$ cat config.mk
export PLATFORM = asap7
export DESIGN_NAME = armleocpu_lsu
export DESIGN_NICKNAME = d
export VERILOG_FILES = /design/src/rtl/armleocpu_lsu.sv
export SDC_FILE = /design/constraint.sdc
export NUM_CORES = 1
export LEC_CHECK = 0
export BUFFER_PORTS_ARGS = -buffer_cell BUFx2_ASAP7_75t_R
export CAP_MARGIN = 20
export CORE_UTILIZATION = 45
export CORNER = TC
export CTS_CLUSTER_SIZE = 25
export DETAILED_ROUTE_END_ITERATION = 8
export GPL_TIMING_DRIVEN = 0
export PLACE_DENSITY_LB_ADDON = 0.1
export SYNTH_ARGS = -nofsm -noshare
export SYNTH_HDL_FRONTEND = slang
export SYNTH_SLANG_ARGS = --single-unit
$ cat constraint.sdc
# times in ps, capacitances in fF
create_clock -name clk -period 233 [get_ports clk]
set_input_delay 0 -clock clk [delete_from_list [all_inputs] [get_ports clk]]
set_output_delay 0 -clock clk [all_outputs]
set_load 2 [all_outputs]
$ cat src/rtl/armleocpu_lsu.sv
// Load/store unit: one AXI4 single-beat transaction per request, with lane steering and exception mapping.
// Optional watchdog with DRAIN recovery is enabled by defining ARMLEOCPU_LSU_TIMEOUT_EN.
module armleocpu_lsu #(
  parameter int DATA_WIDTH     = 32,
  parameter int ADDR_WIDTH     = 32,
  parameter int TIMEOUT_CYCLES = 256
) (
  input  logic                    clk,
  input  logic                    rst_n,
  input  logic                    req_valid,
  input  logic                    req_load,
  input  logic                    req_store,
  input  logic [2:0]              req_funct3,
  input  logic [ADDR_WIDTH-1:0]   req_addr,
  input  logic [DATA_WIDTH-1:0]   req_wdata,
  input  logic [4:0]              req_rd,
  output logic                    stall_o,
  output logic                    done_o,
  output logic                    rd_write,
  output logic [4:0]              rd_waddr,
  output logic [DATA_WIDTH-1:0]   rd_wdata,
  output logic                    exc_valid,
  output logic [3:0]              exc_code,
  output logic                    M_AXI_AWVALID,
  input  logic                    M_AXI_AWREADY,
  output logic [ADDR_WIDTH-1:0]   M_AXI_AWADDR,
  output logic [2:0]              M_AXI_AWSIZE,
  output logic [7:0]              M_AXI_AWLEN,
  output logic [1:0]              M_AXI_AWBURST,
  output logic                    M_AXI_WVALID,
  input  logic                    M_AXI_WREADY,
  output logic [DATA_WIDTH-1:0]   M_AXI_WDATA,
  output logic [DATA_WIDTH/8-1:0] M_AXI_WSTRB,
  output logic                    M_AXI_WLAST,
  input  logic                    M_AXI_BVALID,
  output logic                    M_AXI_BREADY,
  input  logic [1:0]              M_AXI_BRESP,
  input  logic [0:0]              M_AXI_BUSER,
  output logic                    M_AXI_ARVALID,
  input  logic                    M_AXI_ARREADY,
  output logic [ADDR_WIDTH-1:0]   M_AXI_ARADDR,
  output logic [2:0]              M_AXI_ARSIZE,
  output logic [7:0]              M_AXI_ARLEN,
  output logic [1:0]              M_AXI_ARBURST,
  input  logic                    M_AXI_RVALID,
  output logic                    M_AXI_RREADY,
  input  logic [DATA_WIDTH-1:0]   M_AXI_RDATA,
  input  logic [1:0]              M_AXI_RRESP,
  input  logic [0:0]              M_AXI_RUSER
);

  localparam int NB    = DATA_WIDTH / 8;
  localparam int OFF_W = $clog2(NB);

  if ((DATA_WIDTH != 32 && DATA_WIDTH != 64) || TIMEOUT_CYCLES < 1) begin : g_bad_param
    $error("armleocpu_lsu: unsupported DATA_WIDTH or TIMEOUT_CYCLES");
  end

`ifdef ARMLEOCPU_LSU_TIMEOUT_EN
  typedef enum logic [1:0] {IDLE, RD, WR, DRAIN} state_t;
`else
  typedef enum logic [1:0] {IDLE, RD, WR} state_t;
`endif

  state_t                state;
  logic                  addr_done, data_done;
  logic [ADDR_WIDTH-1:0] addr_q;
  logic [2:0]            f3_q;
  logic [4:0]            rd_q;
  logic                  store_q;
  logic [DATA_WIDTH-1:0] wdata_q;
  logic [NB-1:0]         wstrb_q;

  function automatic logic [DATA_WIDTH-1:0] load_ext(input logic [DATA_WIDTH-1:0] data,
                                                     input logic [OFF_W-1:0] off,
                                                     input logic [2:0] f3);
    logic [DATA_WIDTH-1:0] sh;
    sh = data >> {off, 3'b000};
    case (f3)
      3'b000:  return DATA_WIDTH'($signed(sh[7:0]));
      3'b001:  return DATA_WIDTH'($signed(sh[15:0]));
      3'b010:  return DATA_WIDTH'($signed(sh[31:0]));
      3'b100:  return DATA_WIDTH'(sh[7:0]);
      3'b101:  return DATA_WIDTH'(sh[15:0]);
      3'b110:  return DATA_WIDTH'(sh[31:0]);
      default: return sh;
    endcase
  endfunction

  function automatic logic [DATA_WIDTH-1:0] store_lane(input logic [DATA_WIDTH-1:0] d,
                                                       input logic [1:0] size);
    case (size)
      2'd0:    return {NB{d[7:0]}};
      2'd1:    return {(NB/2){d[15:0]}};
      2'd2:    return {(NB/4){d[31:0]}};
      default: return d;
    endcase
  endfunction

  function automatic logic [NB-1:0] store_strb(input logic [1:0] size, input logic [OFF_W-1:0] off);
    logic [NB-1:0] m;
    case (size)
      2'd0:    m = NB'(1);
      2'd1:    m = NB'(3);
      2'd2:    m = NB'(15);
      default: m = '1;
    endcase
    return m << off;
  endfunction

  logic       acc, acc_bad, illegal, misal;
  logic [3:0] acc_code;
  logic       ar_hs, aw_hs, w_hs, r_hs, b_hs, resp_hs;
  logic [1:0] resp;
  logic       resp_user;
  logic [3:0] resp_code;
  logic       tmo, draining;

  always_comb begin
    illegal = (req_funct3 == 3'b111) || (req_store && req_funct3[2]) ||
              ((DATA_WIDTH == 32) && (req_funct3 == 3'b011 || req_funct3 == 3'b110));
    case (req_funct3[1:0])
      2'd1:    misal = req_addr[0];
      2'd2:    misal = |req_addr[1:0];
      2'd3:    misal = |req_addr[2:0];
      default: misal = 1'b0;
    endcase
    // done_o gates acceptance so a request still held during its completion cycle is not taken twice
    acc      = (state == IDLE) && req_valid && (req_load || req_store) && !done_o;
    acc_bad  = illegal || misal;
    acc_code = illegal ? 4'd2 : (req_store ? 4'd6 : 4'd4);
  end

  assign ar_hs     = M_AXI_ARVALID && M_AXI_ARREADY;
  assign aw_hs     = M_AXI_AWVALID && M_AXI_AWREADY;
  assign w_hs      = M_AXI_WVALID && M_AXI_WREADY;
  assign r_hs      = M_AXI_RVALID && M_AXI_RREADY;
  assign b_hs      = M_AXI_BVALID && M_AXI_BREADY;
  assign resp_hs   = r_hs || b_hs;
  assign resp      = r_hs ? M_AXI_RRESP : M_AXI_BRESP;
  assign resp_user = r_hs ? M_AXI_RUSER[0] : M_AXI_BUSER[0];
  assign resp_code = (resp == 2'b00) ? 4'd0 :
                     resp_user ? (store_q ? 4'd15 : 4'd13) : (store_q ? 4'd7 : 4'd5);

`ifdef ARMLEOCPU_LSU_TIMEOUT_EN
  localparam int CNT_W = $clog2(TIMEOUT_CYCLES + 1);
  logic [CNT_W-1:0] cnt;

  assign draining = (state == DRAIN);
  assign tmo      = (state == RD || state == WR) && !resp_hs &&
                    (cnt == CNT_W'(TIMEOUT_CYCLES - 1));

  always_ff @(posedge clk or negedge rst_n) begin
    if (!rst_n)                        cnt <= '0;
    else if (acc)                      cnt <= '0;
    else if (state == RD || state == WR) cnt <= cnt + CNT_W'(1);
  end
`else
  assign draining = 1'b0;
  assign tmo      = 1'b0;
`endif

  assign stall_o = (state != IDLE) || (req_valid && (req_load || req_store) && !done_o);

  assign M_AXI_ARADDR  = {addr_q[ADDR_WIDTH-1:OFF_W], OFF_W'(0)};
  assign M_AXI_AWADDR  = {addr_q[ADDR_WIDTH-1:OFF_W], OFF_W'(0)};
  assign M_AXI_ARSIZE  = 3'(OFF_W);
  assign M_AXI_AWSIZE  = 3'(OFF_W);
  assign M_AXI_ARLEN   = 8'd0;
  assign M_AXI_AWLEN   = 8'd0;
  assign M_AXI_ARBURST = 2'b01;
  assign M_AXI_AWBURST = 2'b01;
  assign M_AXI_WDATA   = wdata_q;
  assign M_AXI_WSTRB   = wstrb_q;
  assign M_AXI_WLAST   = 1'b1;

  always_ff @(posedge clk or negedge rst_n) begin
    if (!rst_n) begin
      state         <= IDLE;
      addr_done     <= 1'b0;
      data_done     <= 1'b0;
      M_AXI_ARVALID <= 1'b0;
      M_AXI_AWVALID <= 1'b0;
      M_AXI_WVALID  <= 1'b0;
      M_AXI_RREADY  <= 1'b0;
      M_AXI_BREADY  <= 1'b0;
      done_o        <= 1'b0;
      rd_write      <= 1'b0;
      exc_valid     <= 1'b0;
    end else begin
      done_o    <= 1'b0;
      rd_write  <= 1'b0;
      exc_valid <= 1'b0;
      if (state == IDLE) begin
        if (acc) begin
          if (acc_bad) begin
            done_o    <= 1'b1;
            exc_valid <= 1'b1;
          end else begin
            addr_done <= 1'b0;
            data_done <= 1'b0;
            if (req_store) begin
              state         <= WR;
              M_AXI_AWVALID <= 1'b1;
              M_AXI_WVALID  <= 1'b1;
            end else begin
              state         <= RD;
              M_AXI_ARVALID <= 1'b1;
            end
          end
        end
      end else begin
        if (ar_hs) begin
          M_AXI_ARVALID <= 1'b0;
          addr_done     <= 1'b1;
          M_AXI_RREADY  <= 1'b1;
        end
        if (aw_hs) begin
          M_AXI_AWVALID <= 1'b0;
          addr_done     <= 1'b1;
        end
        if (w_hs) begin
          M_AXI_WVALID <= 1'b0;
          data_done    <= 1'b1;
        end
        // data_done is only ever set by stores, so loads never raise BREADY
        if ((addr_done || aw_hs) && (data_done || w_hs))
          M_AXI_BREADY <= 1'b1;
        if (resp_hs) begin
          M_AXI_RREADY <= 1'b0;
          M_AXI_BREADY <= 1'b0;
          state        <= IDLE;
          if (!draining) begin
            done_o    <= 1'b1;
            rd_write  <= (resp == 2'b00) && (rd_q != 5'd0) && !store_q;
            exc_valid <= (resp != 2'b00);
          end
        end else if (tmo) begin
          done_o    <= 1'b1;
          exc_valid <= 1'b1;
`ifdef ARMLEOCPU_LSU_TIMEOUT_EN
          state     <= DRAIN;
`endif
        end
      end
    end
  end

  always_ff @(posedge clk) begin
    if (acc) begin
      addr_q   <= req_addr;
      f3_q     <= req_funct3;
      rd_q     <= req_rd;
      store_q  <= req_store;
      wdata_q  <= store_lane(req_wdata, req_funct3[1:0]);
      wstrb_q  <= store_strb(req_funct3[1:0], req_addr[OFF_W-1:0]);
      exc_code <= acc_code;
    end
    if (resp_hs && !draining) begin
      rd_waddr <= rd_q;
      rd_wdata <= load_ext(M_AXI_RDATA, addr_q[OFF_W-1:0], f3_q);
      exc_code <= resp_code;
    end else if (tmo) begin
      exc_code <= store_q ? 4'd7 : 4'd5;
    end
  end

endmodule

==> After elaboration in Yosys (flattened, before gate mapping) <==
Cells that the tools add are included.
{ "op_classes": {"n_eq_ne": 13, "n_shift": 2, "n_mux": 50, "bitwise": 1, "n_reduce_logical": 50} }
{ "ops": {"columns": ["op", "n"], "rows": [
  ["$pmux W32 S4", 1],
  ["$pmux W32 S2", 1],
  ["$shr A32 B5 Y32", 1],
  ["$mux W1", 31],
  ["$mux W4", 5],
  ["$mux W2", 9],
  ["$reduce_bool A2 Y1", 9],
  ["$logic_and A1 B1 Y1", 14],
  ["$eq A3 B3 Y1 const B", 4],
  ["$reduce_and A4 Y1", 3],
  ["$logic_or A1 B1 Y1", 9],
  ["$reduce_and A3 Y1", 3],
  ["$ne A2 B2 Y1 const B", 4],
  ["$pmux W4 S2", 1],
  ["$logic_not A2 Y1", 3],
  ["$reduce_bool A5 Y1", 1],
  ["$eq A2 B2 Y1 const B", 2],
  ["$reduce_and A2 Y1", 2],
  ["$shl A4 B2 Y4", 1],
  ["$eq A3 B1 Y1 const B", 1],
  ["$eq A3 B2 Y1 const B", 1],
  ["$logic_not A3 Y1", 1],
  ["$mux W3", 1],
  ["$pmux W1 S3", 1],
  ["other kinds (6)", 7]
]} }
{ "totals": {"ff_bits": 130, "input_bits": 120, "out_inout_bits": 177, "elab_cells": 136} }

==> Logic depth before layout (Yosys ltp) <==
Gate-level depths: netlist (run 1).
{ "depth": {"ltp_word": 7, "depth_mapped": 8, "ltp_nobuf": 5} }

==> Worst setup path before layout (run 1) <==
Ideal clock, no wire load.
{ "synth_timing": {"path_type": "register to register", "startpoint": "register f3_q[0]", "endpoint": "register rd_wdata[10]", "setup_time_ps": 21.6, "arrival_time_ps": 226.0, "required_ps": 211.4, "slack_ps": -14.6, "stages_incl_launch_ff": 6, "period_less_slack_ps": 247.6, "path_cell_list": "DFFHQNx1 -> NAND2x1 -> OR4x1 -> OA211x2 -> BUFx3 -> AOI22x1"} }
{ "synth_between": {"elab_chain_len": 2, "elab_cells_between_ends": 5} }
{ "synth_lines": {"columns": ["item", "line_no", "text"], "rows": [
  ["start: declaration", "68", "logic [2:0] f3_q;"],
  ["start signal: assignment", "252", "f3_q <= req_funct3;"],
  ["$eq A3 B3 Y1, or another cell as far along", "79", "case (f3)"],
  ["$pmux W32 S4 *", "79", null],
  ["end signal: assignment", "261", "rd_wdata <= load_ext(M_AXI_RDATA, addr_q[OFF_W-1:0], f3_q);"],
  ["end: declaration", "21", "output logic [DATA_WIDTH-1:0] rd_wdata,"]
]} }
Mark *: on every way between the ends. The rest lies on a longest branch, timed or not.
A chain may end at the register's enable or synchronous reset.

==> Worst setup path in the final report (run 1) <==
{ "layout_timing": {"startpoint": "register done_o", "endpoint": "register wdata_q[17] (netlist: M_AXI_WDATA[17])"} }
{ "layout_between": {"elab_chain_len": 2} }
{ "layout_lines": {"columns": ["item", "line_no", "text"], "rows": [
  ["start: declaration", "18", "output logic done_o,"],
  ["start signal: assignment", "187", "done_o <= 1'b0;"],
  ["start signal: assignment", "191", "done_o <= 1'b0;"],
  ["start signal: assignment", "197", "done_o <= 1'b1;"],
  ["$logic_not A1 Y1", "129", "acc = (state == IDLE) && req_valid && (req_load || req_store) && !done_o;"],
  ["$logic_and A1 B1 Y1", "129", null],
  ["end signal: assignment", "255", "wdata_q <= store_lane(req_wdata, req_funct3[1:0]);"],
  ["end: declaration", "71", "logic [DATA_WIDTH-1:0] wdata_q;"]
]} }
Every way passes these cells.

==> flow_metrics.py, run 1 <==
metrics = {
    "synthesis": {
        "synth.largest_area_cell": "DFFHQNx1",
        "synth_comb_area_leader": "compound AO/OA/AOI/OAI gates",
        "yosys.area_share.simple_pct": 15.3,
        "yosysSeqAreaShare_pct": 40.1,
        "synth.avg_cell_area_um2": 0.119,
        "synth-compound-area-share_pct": 26.7,
        "yosys.cell_types.count": 34,
        "synth_commonest_cells": "134 x INVx1, 119 x BUFx2, 118 x DFFHQNx1",
        "postSynth.asyncResetShare_pct": 9.23,
        "yosysMostFrequentCell": "INVx1",
        "yosys.area_share.xor_xnor_pct": 0,
        "netlist_area_um2": 97.1,
        "syn_inst": 817,
        "yosys.area.top_type_share_pct": 35.4,
        "synth-seq-cells": 130,
        "ys_warn_count": 1,
        "synthAdderAreaFrac_pct": 0,
        "synth_ff_type": "DFFHQNx1",
        "yosys-top-cells-area": "DFFHQNx1 35%, BUFx2 8.9%, AO21x1 8.0%",
    },
    "detailed_routing": {
        "route.detailed.drc": 0,
        "antenna_left": 0,
        "routed_via_density": 6.03,
        "vias": 10000,
        "dr.pass1.iters": 4,
        "first_iter_violations": 159,
        "totalWireLength_mm": 3.13,
        "wl_per_cell_um": 1.88,
    },
    "worst_hold_path": {
        "holdCritStartpoint": "req_wdata[6]",
        "hold_path.class": "input pin to register",
    },
    "final_layout": {
        "utilization_pct": 75.3,
        "final_cells": 1664,
        "drive_above_1_share_pct": 62.1,
        "multiInputGateArea_um2": 41.3,
        "area_growth_pct": 65.5,
        "nets": 1664,
        "regArea_um2": 39.0,
        "antenna_cells": 0,
        "fillers": 1047,
    },
    "sta": {
        "finalHoldViolations": 0,
        "slew_headroom_pct": 77.4,
        "maxSlewViolCount": 0,
        "fin_crit_sh_pct": 112,
        "fin_skew_ps": 4.58,
        "finalSetupViolations": 114,
        "setup_slack_ps": -28.4,
        "fin_crit_ps": 261,
        "max_freq_ghz": 3.82,
        "whs_ps": 3.49,
        "worst_slew_pin_slew_ps": 72.5,
        "rsz0062_at_grt": "true",
    },
    "critical_path": {
        "r2r-start": "done_o$_DFF_PN0_",
        "crit_path_frequent_cell": "OA211x2",
        "worst-path-buf-inv": 2,
        "critPathLaunchType": "register",
        "critPathMaxFanout": 10,
        "cp.required_ps": 302,
        "crit_slowest_cell": "DFFASRHQNx1",
        "crit_arrival_ps": 330,
        "crit_path_end_kind": "register",
        "cp_cell_sequence": "OA211x2, BUFx3, AND2x4, BUFx12f, OA211x2, AOI21x1",
        "slowest_delay_ps": 61,
        "startpoint": "done_o$_DFF_PN0_",
        "path_class": "register to register",
        "path_delay_family": "compound AO/OA/AOI/OAI gates",
    },
    "global_routing": {
        "grt_pass1_vias": 9104,
        "grt_max_degree": 17,
        "grt.total_usage_pct": 12.3,
        "grt_pass1_wl_mm": 4.41,
        "overflow": 0,
    },
    "cts": {
        "cts-buffers-inserted": 17,
        "cts_tree": "built",
        "cts-htree-levels": 4,
        "clk_pin_slew_worst_paths_ps": 15,
        "clk_path_buf_depth": 2,
        "clk_latency_ps": 83,
        "clock-sinks": 130,
        "clock-root-buffer": "BUFx4",
    },
    "run_status": {
        "violations": "negative setup slack",
        "status": "finished, violations left",
    },
    "power_and_ir_drop": {
        "power_mw": 4.91,
        "ir_drop_v": 0.00895,
        "p_leak_nw": 146,
        "power_density_nw_per_um2": 30500,
    },
    "floorplanning": {
        "row_count": 54,
        "start_util_pct": 45.5,
        "die_area_um2": 278,
        "coreArea_um2": 213,
        "die_y_um": 16.7,
        "die_w_um": 16.7,
        "ios": 297,
    },
    "placement": {
        "gp_congestion": 0.567,
        "hpwl_mm": 1.95,
        "dpl.cell_count": 1230,
        "portBuffers": 264,
    },
    "flow_run": {
        "drv_cap": 0,
    },
}
## final timing paths
kind | end | slack (ps) | cells past startpoint
worst min register to register | rd_wdata[15]$_DFFE_PP_ | 52 | 1
worst max register to register | M_AXI_WDATA[17]$_DFFE_PP_ | -28 | 6
worst max-delay path | M_AXI_WDATA[17]$_DFFE_PP_ | -28 | 6
worst min-delay path | M_AXI_WDATA[6]$_DFFE_PP_ | 3 | 6
max in group asynchronous | data_done$_DFFE_PN0P_ | 197 | 7
min in group asynchronous | M_AXI_AWVALID$_DFFE_PN0P_ | 12 | 7
## area by class of cell
class                   instances  area share (%)
repair buffers                669            31.4
flip-flops and latches        130            24.3
tie cells                      43            1.17
clock buffers                  23            3.33
inverters                     136            3.74
clock inverters                 8           0.427
well taps                     108            1.96
plain buffers                 139            7.99
multi-input cells             408            25.7
## metrics by stage
stage / TNS, ps / area [µm²] / worst slack, ps
after floorplan: -114 / 99.3 / -8.70
after global placement: -1682 / 122 / -25.9
after detailed placement: -1675 / 122 / -25.0
after CTS: -2700 / 152 / -41.5
after global routing: -2680 / 161 / -36.4
final: -1818 / 161 / -28.4
## layer usage
metal	vias to the layer above	global-route usage, %	wire [µm]
M1	3978	-	-
M2	5150	25.0	1050
M3	712	25.8	1630
M4	188	5.10	313
M5	0	3.93	141
M6	0	0	0
M7	-	0	0
## state kept, by name, summed over array words and instances (netlist names), 2 cells and up
register     count
M_AXI_WDATA     32
addr_q          32
rd_wdata        32
rd_q             5
rd_waddr         5
M_AXI_WSTRB      4
exc_code         4
f3_q             3
state            2
## worst min-delay path, stage by stage
cell and delay (ps):
BUFx2 15, BUFx2 18, BUFx2 17, BUFx2 18
AND3x1 14, AO21x1 17
## cell families after synthesis
group | after synthesis
other | 2
buffers and inverters | 278
and+or+nand+nor | 167
AOI/OAI and AO/OA | 240
DFF | 130
## report_power, final
part           internal (mW)  total (mW)  switching, mW
clock network          0.502       0.800          0.297
registers               1.27        1.45          0.188
logic                   1.38        2.65           1.27
total                   3.15        4.91           1.76
## what timing repair did
action,in CTS,in global routing
endpoints found under the hold margin,134,70
resized for setup,62,11
setup buffers,29,8
pin swaps,17,4
hold buffers,261,100
endpoints found under the setup margin,107,129
gates cloned,7,1
## placed cells by master, fill, tap and decap left out, drive strengths merged, types with 2 or more instances in the layout
cell type | synthesis | layout
BUF | 142 | 831
INV | 136 | 144
DFFHQN | 118 | 118
AO21 | 93 | 93
NAND2 | 54 | 54
AND3 | 49 | 49
AOI21 | 43 | 43
OA211 | 38 | 38
AND2 | 33 | 34
TIELO | 1 | 26
OA21 | 25 | 25
AOI22 | 24 | 24
TIEHI | 1 | 17
OR2 | 15 | 15
DFFASRHQN | 12 | 12
AO22 | 9 | 9
NOR2 | 5 | 5
OR4 | 4 | 4
OR3 | 4 | 4
OAI21 | 3 | 3
AND4 | 2 | 2
OA22 | 2 | 2
No activity file was read; power rests on OpenSTA's default activity.
==> run 2, diff against run 1 <==
--- a/config.mk
+++ b/config.mk
@@ -5,6 +5,7 @@
 export SDC_FILE = /design/constraint.sdc
 export NUM_CORES = 1
 export LEC_CHECK = 0
+export ABC_AREA = 1
 export BUFFER_PORTS_ARGS = -buffer_cell BUFx2_ASAP7_75t_R
 export CAP_MARGIN = 20
 export CORE_UTILIZATION = 45
==> constraint.sdc (replaced) <==
# times in ps, capacitances in fF
create_clock -name clk -period 220 [get_ports clk]
set_input_delay 0 -clock clk [delete_from_list [all_inputs] [get_ports clk]]
set_output_delay 0 -clock clk [all_outputs]
set_load 2 [all_outputs]
==> run 2 against run 1 <==
The run still ends with negative setup slack unresolved; cell count is 4.6% higher; register-to-register slack worse by 9 ps; area after synthesis is 3.8% higher; die area is 3.4% higher; maximum frequency is 1.6% higher; sequential share of layout area is 0.95 points lower; combinational power is 9.4% higher; critical path type unchanged; largest cell class unchanged.
==> flow_metrics.py, run 2 <==
metrics = {
    "run_status": {
        "status": "finished, violations left",
        "violations": "negative setup slack",
    },
    "synthesis": {
        "yosysSeqAreaShare_pct": 38.6,
        "synth_ff_type": "DFFHQNx1",
        "yosysMostFrequentCell": "INVx1",
        "synth_commonest_cells": "159 x INVx1, 118 x DFFHQNx1, 115 x AO21x1",
        "synth-seq-cells": 130,
        "syn_inst": 871,
        "postSynth.asyncResetShare_pct": 9.23,
        "ys_warn_count": 1,
        "synth.avg_cell_area_um2": 0.116,
        "yosys.cell_types.count": 35,
        "yosys.area.top_type_share_pct": 34.1,
        "synth.largest_area_cell": "DFFHQNx1",
        "yosys-top-cells-area": "DFFHQNx1 34%, AO21x1 10%, BUFx2 8.2%",
        "netlist_area_um2": 101,
    },
    "floorplanning": {
        "die_w_um": 17.0,
        "coreArea_um2": 221,
        "start_util_pct": 45.6,
        "die_y_um": 17.0,
        "row_count": 55,
        "die_area_um2": 288,
        "ios": 297,
    },
    "placement": {
        "dpl.cell_count": 1286,
        "hpwl_mm": 2.00,
        "portBuffers": 264,
        "gp_congestion": 0.565,
    },
    "sta": {
        "fin_skew_ps": 5.91,
        "fin_crit_sh_pct": 117,
        "finalSetupViolations": 130,
        "max_freq_ghz": 3.89,
        "slew_headroom_pct": 79.9,
        "fin_crit_ps": 257,
        "maxSlewViolCount": 0,
        "whs_ps": 1.81,
        "finalHoldViolations": 0,
        "setup_slack_ps": -37.2,
        "rsz0062_at_grt": "true",
        "worst_slew_pin_slew_ps": 64.2,
    },
    "power_and_ir_drop": {
        "pwr-share-clk_pct": 14.2,
        "power_density_nw_per_um2": 30600,
        "p_leak_nw": 152,
        "p_switching_mw": 1.91,
        "internal-power_mw": 3.21,
        "swShare_pct": 37.4,
        "power_mw": 5.12,
        "comb_power_share_pct": 56.6,
        "seq_power_share_pct": 29.2,
        "ir_drop_v": 0.0102,
    },
    "final_layout": {
        "mostFrequentLayoutCells": "737 x BUFx2, 159 x INVx1, 118 x DFFHQNx1",
        "drive_above_1_share_pct": 58.5,
        "nets": 1737,
        "antenna_cells": 0,
        "area_growth_pct": 65.8,
        "final_common_cell": "BUFx2",
        "final_cells": 1740,
    },
    "cts": {
        "cts-htree-levels": 4,
        "clk_path_buf_depth": 2,
        "clk_pin_slew_worst_paths_ps": 17,
        "clk_latency_ps": 84,
        "cts_tree": "built",
        "clock-root-buffer": "BUFx4",
        "cts-buffers-inserted": 17,
        "clock-sinks": 130,
    },
    "detailed_routing": {
        "route.detailed.drc": 0,
        "totalWireLength_mm": 3.12,
        "antenna_left": 0,
        "vias": 10200,
        "routed_via_density": 5.88,
        "m4_length_um": 297,
        "wl_per_cell_um": 1.80,
        "m2_length_mm": 1.08,
        "dr.pass1.iters": 4,
        "first_iter_violations": 150,
        "m3_wirelength_mm": 1.60,
    },
    "critical_path": {
        "crit_slowest_cell": "DFFASRHQNx1",
        "cp.required_ps": 287,
        "path_delay_family": "buffers and inverters",
        "worst-path-buf-inv": 3,
        "cp_cell_sequence": "NAND2x1, AOI21x1, BUFx3, NAND2x2, INVx2, BUFx6f, AO21x1, OAI21x1",
        "slowest_delay_ps": 65,
        "path_class": "register to register",
        "crit_arrival_ps": 324,
        "critPathLaunchType": "register",
        "crit_path_end_kind": "register",
        "reg2reg_slack_ps": -37,
        "critPathMaxFanout": 7,
    },
    "flow_run": {
        "drv_cap": 0,
    },
    "worst_hold_path": {
        "hold_path.class": "input pin to register",
    },
    "global_routing": {
        "grt_max_degree": 17,
        "grt.total_usage_pct": 11.8,
        "grt_pass1_wl_mm": 4.36,
        "overflow": 0,
        "grt_pass1_vias": 9333,
    },
}
run 2: cell count changes after synthesis, sizes merged, moves of 7 or more:
| cell | before | now |
|---|---|---|
| OA21 | 25 | 39 |
| NAND2 | 54 | 39 |
| OR2 | 15 | 0 |
| OAI21 | 3 | 36 |
| OA211 | 38 | 0 |
| OR3 | 4 | 12 |
| INV | 136 | 170 |
| AOI21 | 43 | 24 |
| AO22 | 9 | 2 |
| NOR2 | 5 | 47 |
| AO21 | 93 | 115 |
run 2: cell type report:
type                       count  area, µm²
tap                          110       3.21
sequential                   130       39.0
multi-input combinational    431       43.9
inverter                     170       7.81
clock inverter                12       1.21
clock buffer                  20       3.92
fill                        1122       54.2
timing repair buffer         688       53.0
tie                           43       1.88
buffer                       136       13.2
run 2: kinds of logic after synthesis:
family / synth area share [%]
compound gates: 26.2
buf+inv: 18.7
flops: 38.6
other cells: 0.0868
simple gates: 16.3
run 2: through the flow:
stage               setup TNS, ps  area, µm²  setup WS (ps)  utilization (%)
CTS                         -2524        158          -35.7             71.6
detailed placement          -3644        125          -44.2             56.6
global route                -3638        167          -44.7             75.5
global placement            -3599        125          -42.6             56.6
floorplan                   -1315        103          -20.1                -
finish                      -2781        167          -37.2             75.5
run 2: power groups by stage:
stage	Combinational, mW	Clock (mW)	Sequential (mW)
2_1_floorplan	1.79	0	1.50
3_3_place_gp	2.41	0	1.51
4_1_cts	2.80	0.729	1.49
5_1_grt	3.02	0.755	1.51
3_5_place_dp	2.42	0	1.52
6_report	2.90	0.727	1.50
run 2: per-layer routing:
metal | part of all wire, % | global-route usage [%] | vias to the layer above
M7 | 0 | 0 | -
M6 | 0 | 0 | 0
M5 | 4.9 | 3.58 | 0
M4 | 9.5 | 3.73 | 184
M3 | 51 | 24.9 | 670
M2 | 34 | 25.2 | 5255
M1 | - | - | 4121
run 2: worst register-to-register path: stages (launching register included):
cell,delay [ps]
DFFASRHQNx1,65
NAND2x1,20
AOI21x1,19
BUFx3,28
NAND2x2,25
INVx2,15
BUFx6f,26
AO21x1,29
OAI21x1,14
run 2: timing repair:
| action | CTS | global route |
|---|---|---|
| setup buffers | 30 | 8 |
| hold endpoints to repair | 137 | 66 |
| resized for setup | 96 | 24 |
| endpoints found under the setup margin | 131 | 130 |
| cloned | 12 | 2 |
| pin swaps | 34 | 21 |
| hold buffers | 273 | 102 |
run 2: final timing paths:
| kind | from | endpoint | cells past startpoint |
|---|---|---|---|
| worst max-delay path | done_o$_DFF_PN0_ | state[1]$_DFFE_PN0P_ | 8 |
| worst min-delay path | req_wdata[15] | M_AXI_WDATA[15]$_DFFE_PP_ | 7 |
| worst max register to register | done_o$_DFF_PN0_ | state[1]$_DFFE_PN0P_ | 8 |
| worst min register to register | M_AXI_WDATA[14]$_DFFE_PP_ | M_AXI_WDATA[14]$_DFFE_PP_ | 1 |
| max in group asynchronous | rst_n | rd_write$_DFF_PN0_ | 7 |
| min in group asynchronous | rst_n | exc_valid$_DFF_PN0_ | 7 |
==> run 3, diff against run 2 <==
--- a/config.mk
+++ b/config.mk
@@ -14,6 +14,7 @@
 export DETAILED_ROUTE_END_ITERATION = 8
 export GPL_TIMING_DRIVEN = 0
 export PLACE_DENSITY_LB_ADDON = 0.1
+export SKIP_LAST_GASP = 1
 export SYNTH_ARGS = -nofsm -noshare
 export SYNTH_HDL_FRONTEND = slang
 export SYNTH_SLANG_ARGS = --single-unit
==> run 3 against run 2 <==
Clock skew is 0.22 ps higher; global-route usage hardly changed; combinational power hardly changed; worst setup slack better by 0.15 ps; count of clock-buffer cells in the layout stayed put; power is 0.23% lower; non-clock buffer count is 1 higher; the run still ends with negative setup slack unresolved.
==> flow_metrics.py, run 3 (synthesis gave the netlist of run 2 again) <==
metrics = {
    "critical_path": {
        "startpoint": "done_o$_DFF_PN0_",
        "path_class": "register to register",
        "worstSetupEndpoint": "state[1]$_DFFE_PN0P_",
        "worst-path-buf-inv": 3,
        "critPathMaxFanout": 7,
        "reg2reg_slack_ps": -37,
        "critPathLaunchType": "register",
        "path_delay_family": "buffers and inverters",
        "cp.depth": 8,
        "cp.required_ps": 287,
        "slowest_delay_ps": 65,
        "r2r-start": "done_o$_DFF_PN0_",
        "rr_endpoint": "state[1]$_DFFE_PN0P_",
        "crit_path_end_kind": "register",
        "crit_arrival_ps": 324,
        "ff2ff_path_depth": 8,
        "crit_slowest_cell": "DFFASRHQNx1",
        "cp_cell_sequence": "NAND2x1, AOI21x1, BUFx3, NAND2x2, INVx2, BUFx6f, AO21x1, OAI21x1",
    },
    "sta": {
        "max_freq_ghz": 3.89,
        "setup_slack_ps": -37.1,
        "whs_ps": 2.27,
        "finalSetupViolations": 130,
        "fin_crit_sh_pct": 117,
        "worst_slew_pin_slew_ps": 63.1,
        "fin_tns_setup_ps": -2778,
        "finalHoldViolations": 0,
        "fin_skew_ps": 6.12,
        "maxSlewViolCount": 0,
        "fin_crit_ps": 257,
        "slew_headroom_pct": 80.3,
        "rsz0062_at_grt": "true",
    },
    "floorplanning": {
        "die_area_um2": 288,
        "die_y_um": 17.0,
        "die_w_um": 17.0,
        "start_util_pct": 45.6,
        "ios": 297,
        "row_count": 55,
        "coreArea_um2": 221,
    },
    "final_layout": {
        "mostFrequentLayoutCells": "738 x BUFx2, 158 x INVx1, 118 x DFFHQNx1",
        "utilization_pct": 75.4,
        "drive_above_1_share_pct": 58.6,
        "regArea_um2": 39.0,
        "final_cells": 1741,
        "multiInputGateArea_um2": 43.9,
        "final_common_cell": "BUFx2",
        "area_growth_pct": 65.5,
        "antenna_cells": 0,
        "fillers": 1116,
        "nets": 1738,
    },
    "cts": {
        "clock-root-buffer": "BUFx4",
        "clk_pin_slew_worst_paths_ps": 16,
        "cts-htree-levels": 4,
        "cts_tree": "built",
        "clk_path_buf_depth": 2,
        "clk_latency_ps": 84,
        "cts-buffers-inserted": 17,
        "clock-sinks": 130,
    },
    "detailed_routing": {
        "first_iter_violations": 165,
        "antenna_left": 0,
        "route.detailed.drc": 0,
        "routed_via_density": 5.87,
        "totalWireLength_mm": 3.10,
        "wl_per_cell_um": 1.78,
        "vias": 10200,
        "m4_length_um": 297,
        "dr.pass1.iters": 4,
        "m3_wirelength_mm": 1.58,
        "m2_length_mm": 1.07,
    },
    "global_routing": {
        "grt_max_degree": 17,
        "grt_pass1_wl_mm": 4.36,
        "overflow": 0,
        "grt_pass1_vias": 9327,
        "grt.total_usage_pct": 11.8,
    },
    "placement": {
        "hpwl_mm": 2.00,
        "portBuffers": 264,
        "dpl.cell_count": 1286,
        "gp_congestion": 0.565,
    },
    "power_and_ir_drop": {
        "p_leak_nw": 151,
        "ir_drop_v": 0.00993,
        "power_mw": 5.11,
        "power_density_nw_per_um2": 30600,
    },
    "worst_hold_path": {
        "hold_path.class": "input pin to register",
    },
    "run_status": {
        "status": "finished, violations left",
        "violations": "negative setup slack",
    },
    "flow_run": {
        "drv_cap": 0,
    },
}
==> run 3: layout make-up <==
cell class                      instances  share of cell area, %
Buffer                                135                   7.73
Clock buffer                           20                   2.35
Clock inverter                         12                  0.725
Inverter                              170                   4.69
Multi-Input combinational cell        431                   26.3
Sequential cell                       130                   23.4
Tap cell                              110                   1.92
Tie cell                               43                   1.13
Timing Repair Buffer                  690                   31.8
==> run 3: routing by layer <==
layer,vias to the layer above,global-route usage (%),share of wire (%)
M7,-,0,0
M6,0,0,0
M4,195,3.74,9.6
M2,5253,25.2,35
M5,0,3.58,4.9
M1,4123,-,-
M3,650,24.9,51
==> run 3: what timing repair did <==
action | 4_1_cts | 5_1_grt
hold buffers | 273 | 103
gates resized for setup | 87 | 26
hold endpoints to repair | 137 | 66
pin swaps | 24 | 25
endpoints found under the setup margin | 131 | 130
setup buffers | 30 | 10
gates cloned | 12 | 1
==> run 3: worst min path at each step <==
stage          cells past startpoint                        end            from  slack [ps]
6_report                           6        addr_q[4]$_DFFE_PP_     req_addr[4]           2
5_1_grt                            6        addr_q[4]$_DFFE_PP_     req_addr[4]        0.06
4_1_cts                            4      rd_wdata[1]$_DFFE_PP_  M_AXI_RDATA[9]         -45
3_5_place_dp                       1  M_AXI_ARVALID$_DFFE_PN0P_           rst_n           7
3_3_place_gp                       1  M_AXI_ARVALID$_DFFE_PN0P_           rst_n           6
2_1_floorplan                      0  M_AXI_ARVALID$_DFFE_PN0P_           rst_n         -21
==> run 3: stage by stage <==
step | setup WS (ps) | area, µm²
floorplan | -20.1 | 103
global placement | -42.6 | 125
detailed placement | -44.2 | 125
CTS | -35.7 | 158
global route | -44.6 | 167
finish | -37.1 | 167
==> run 3: worst register-to-register path: cells and delay by family, from the launching register on <==
family / cells / stage delay (ps)
AND/OR/NAND/NOR: 2 / 44
AO/OA/AOI/OAI: 3 / 63
buffers and inverters: 3 / 68
flip-flops: 1 / 65
==> run 3: power breakdown <==
group | internal (mW) | total, mW | switching [mW] | leakage [nW]
clock | 0.398 | 0.728 | 0.330 | 7.32
combinational | 1.48 | 2.88 | 1.40 | 115
sequential | 1.32 | 1.50 | 0.176 | 29.0
total | 3.20 | 5.11 | 1.91 | 151
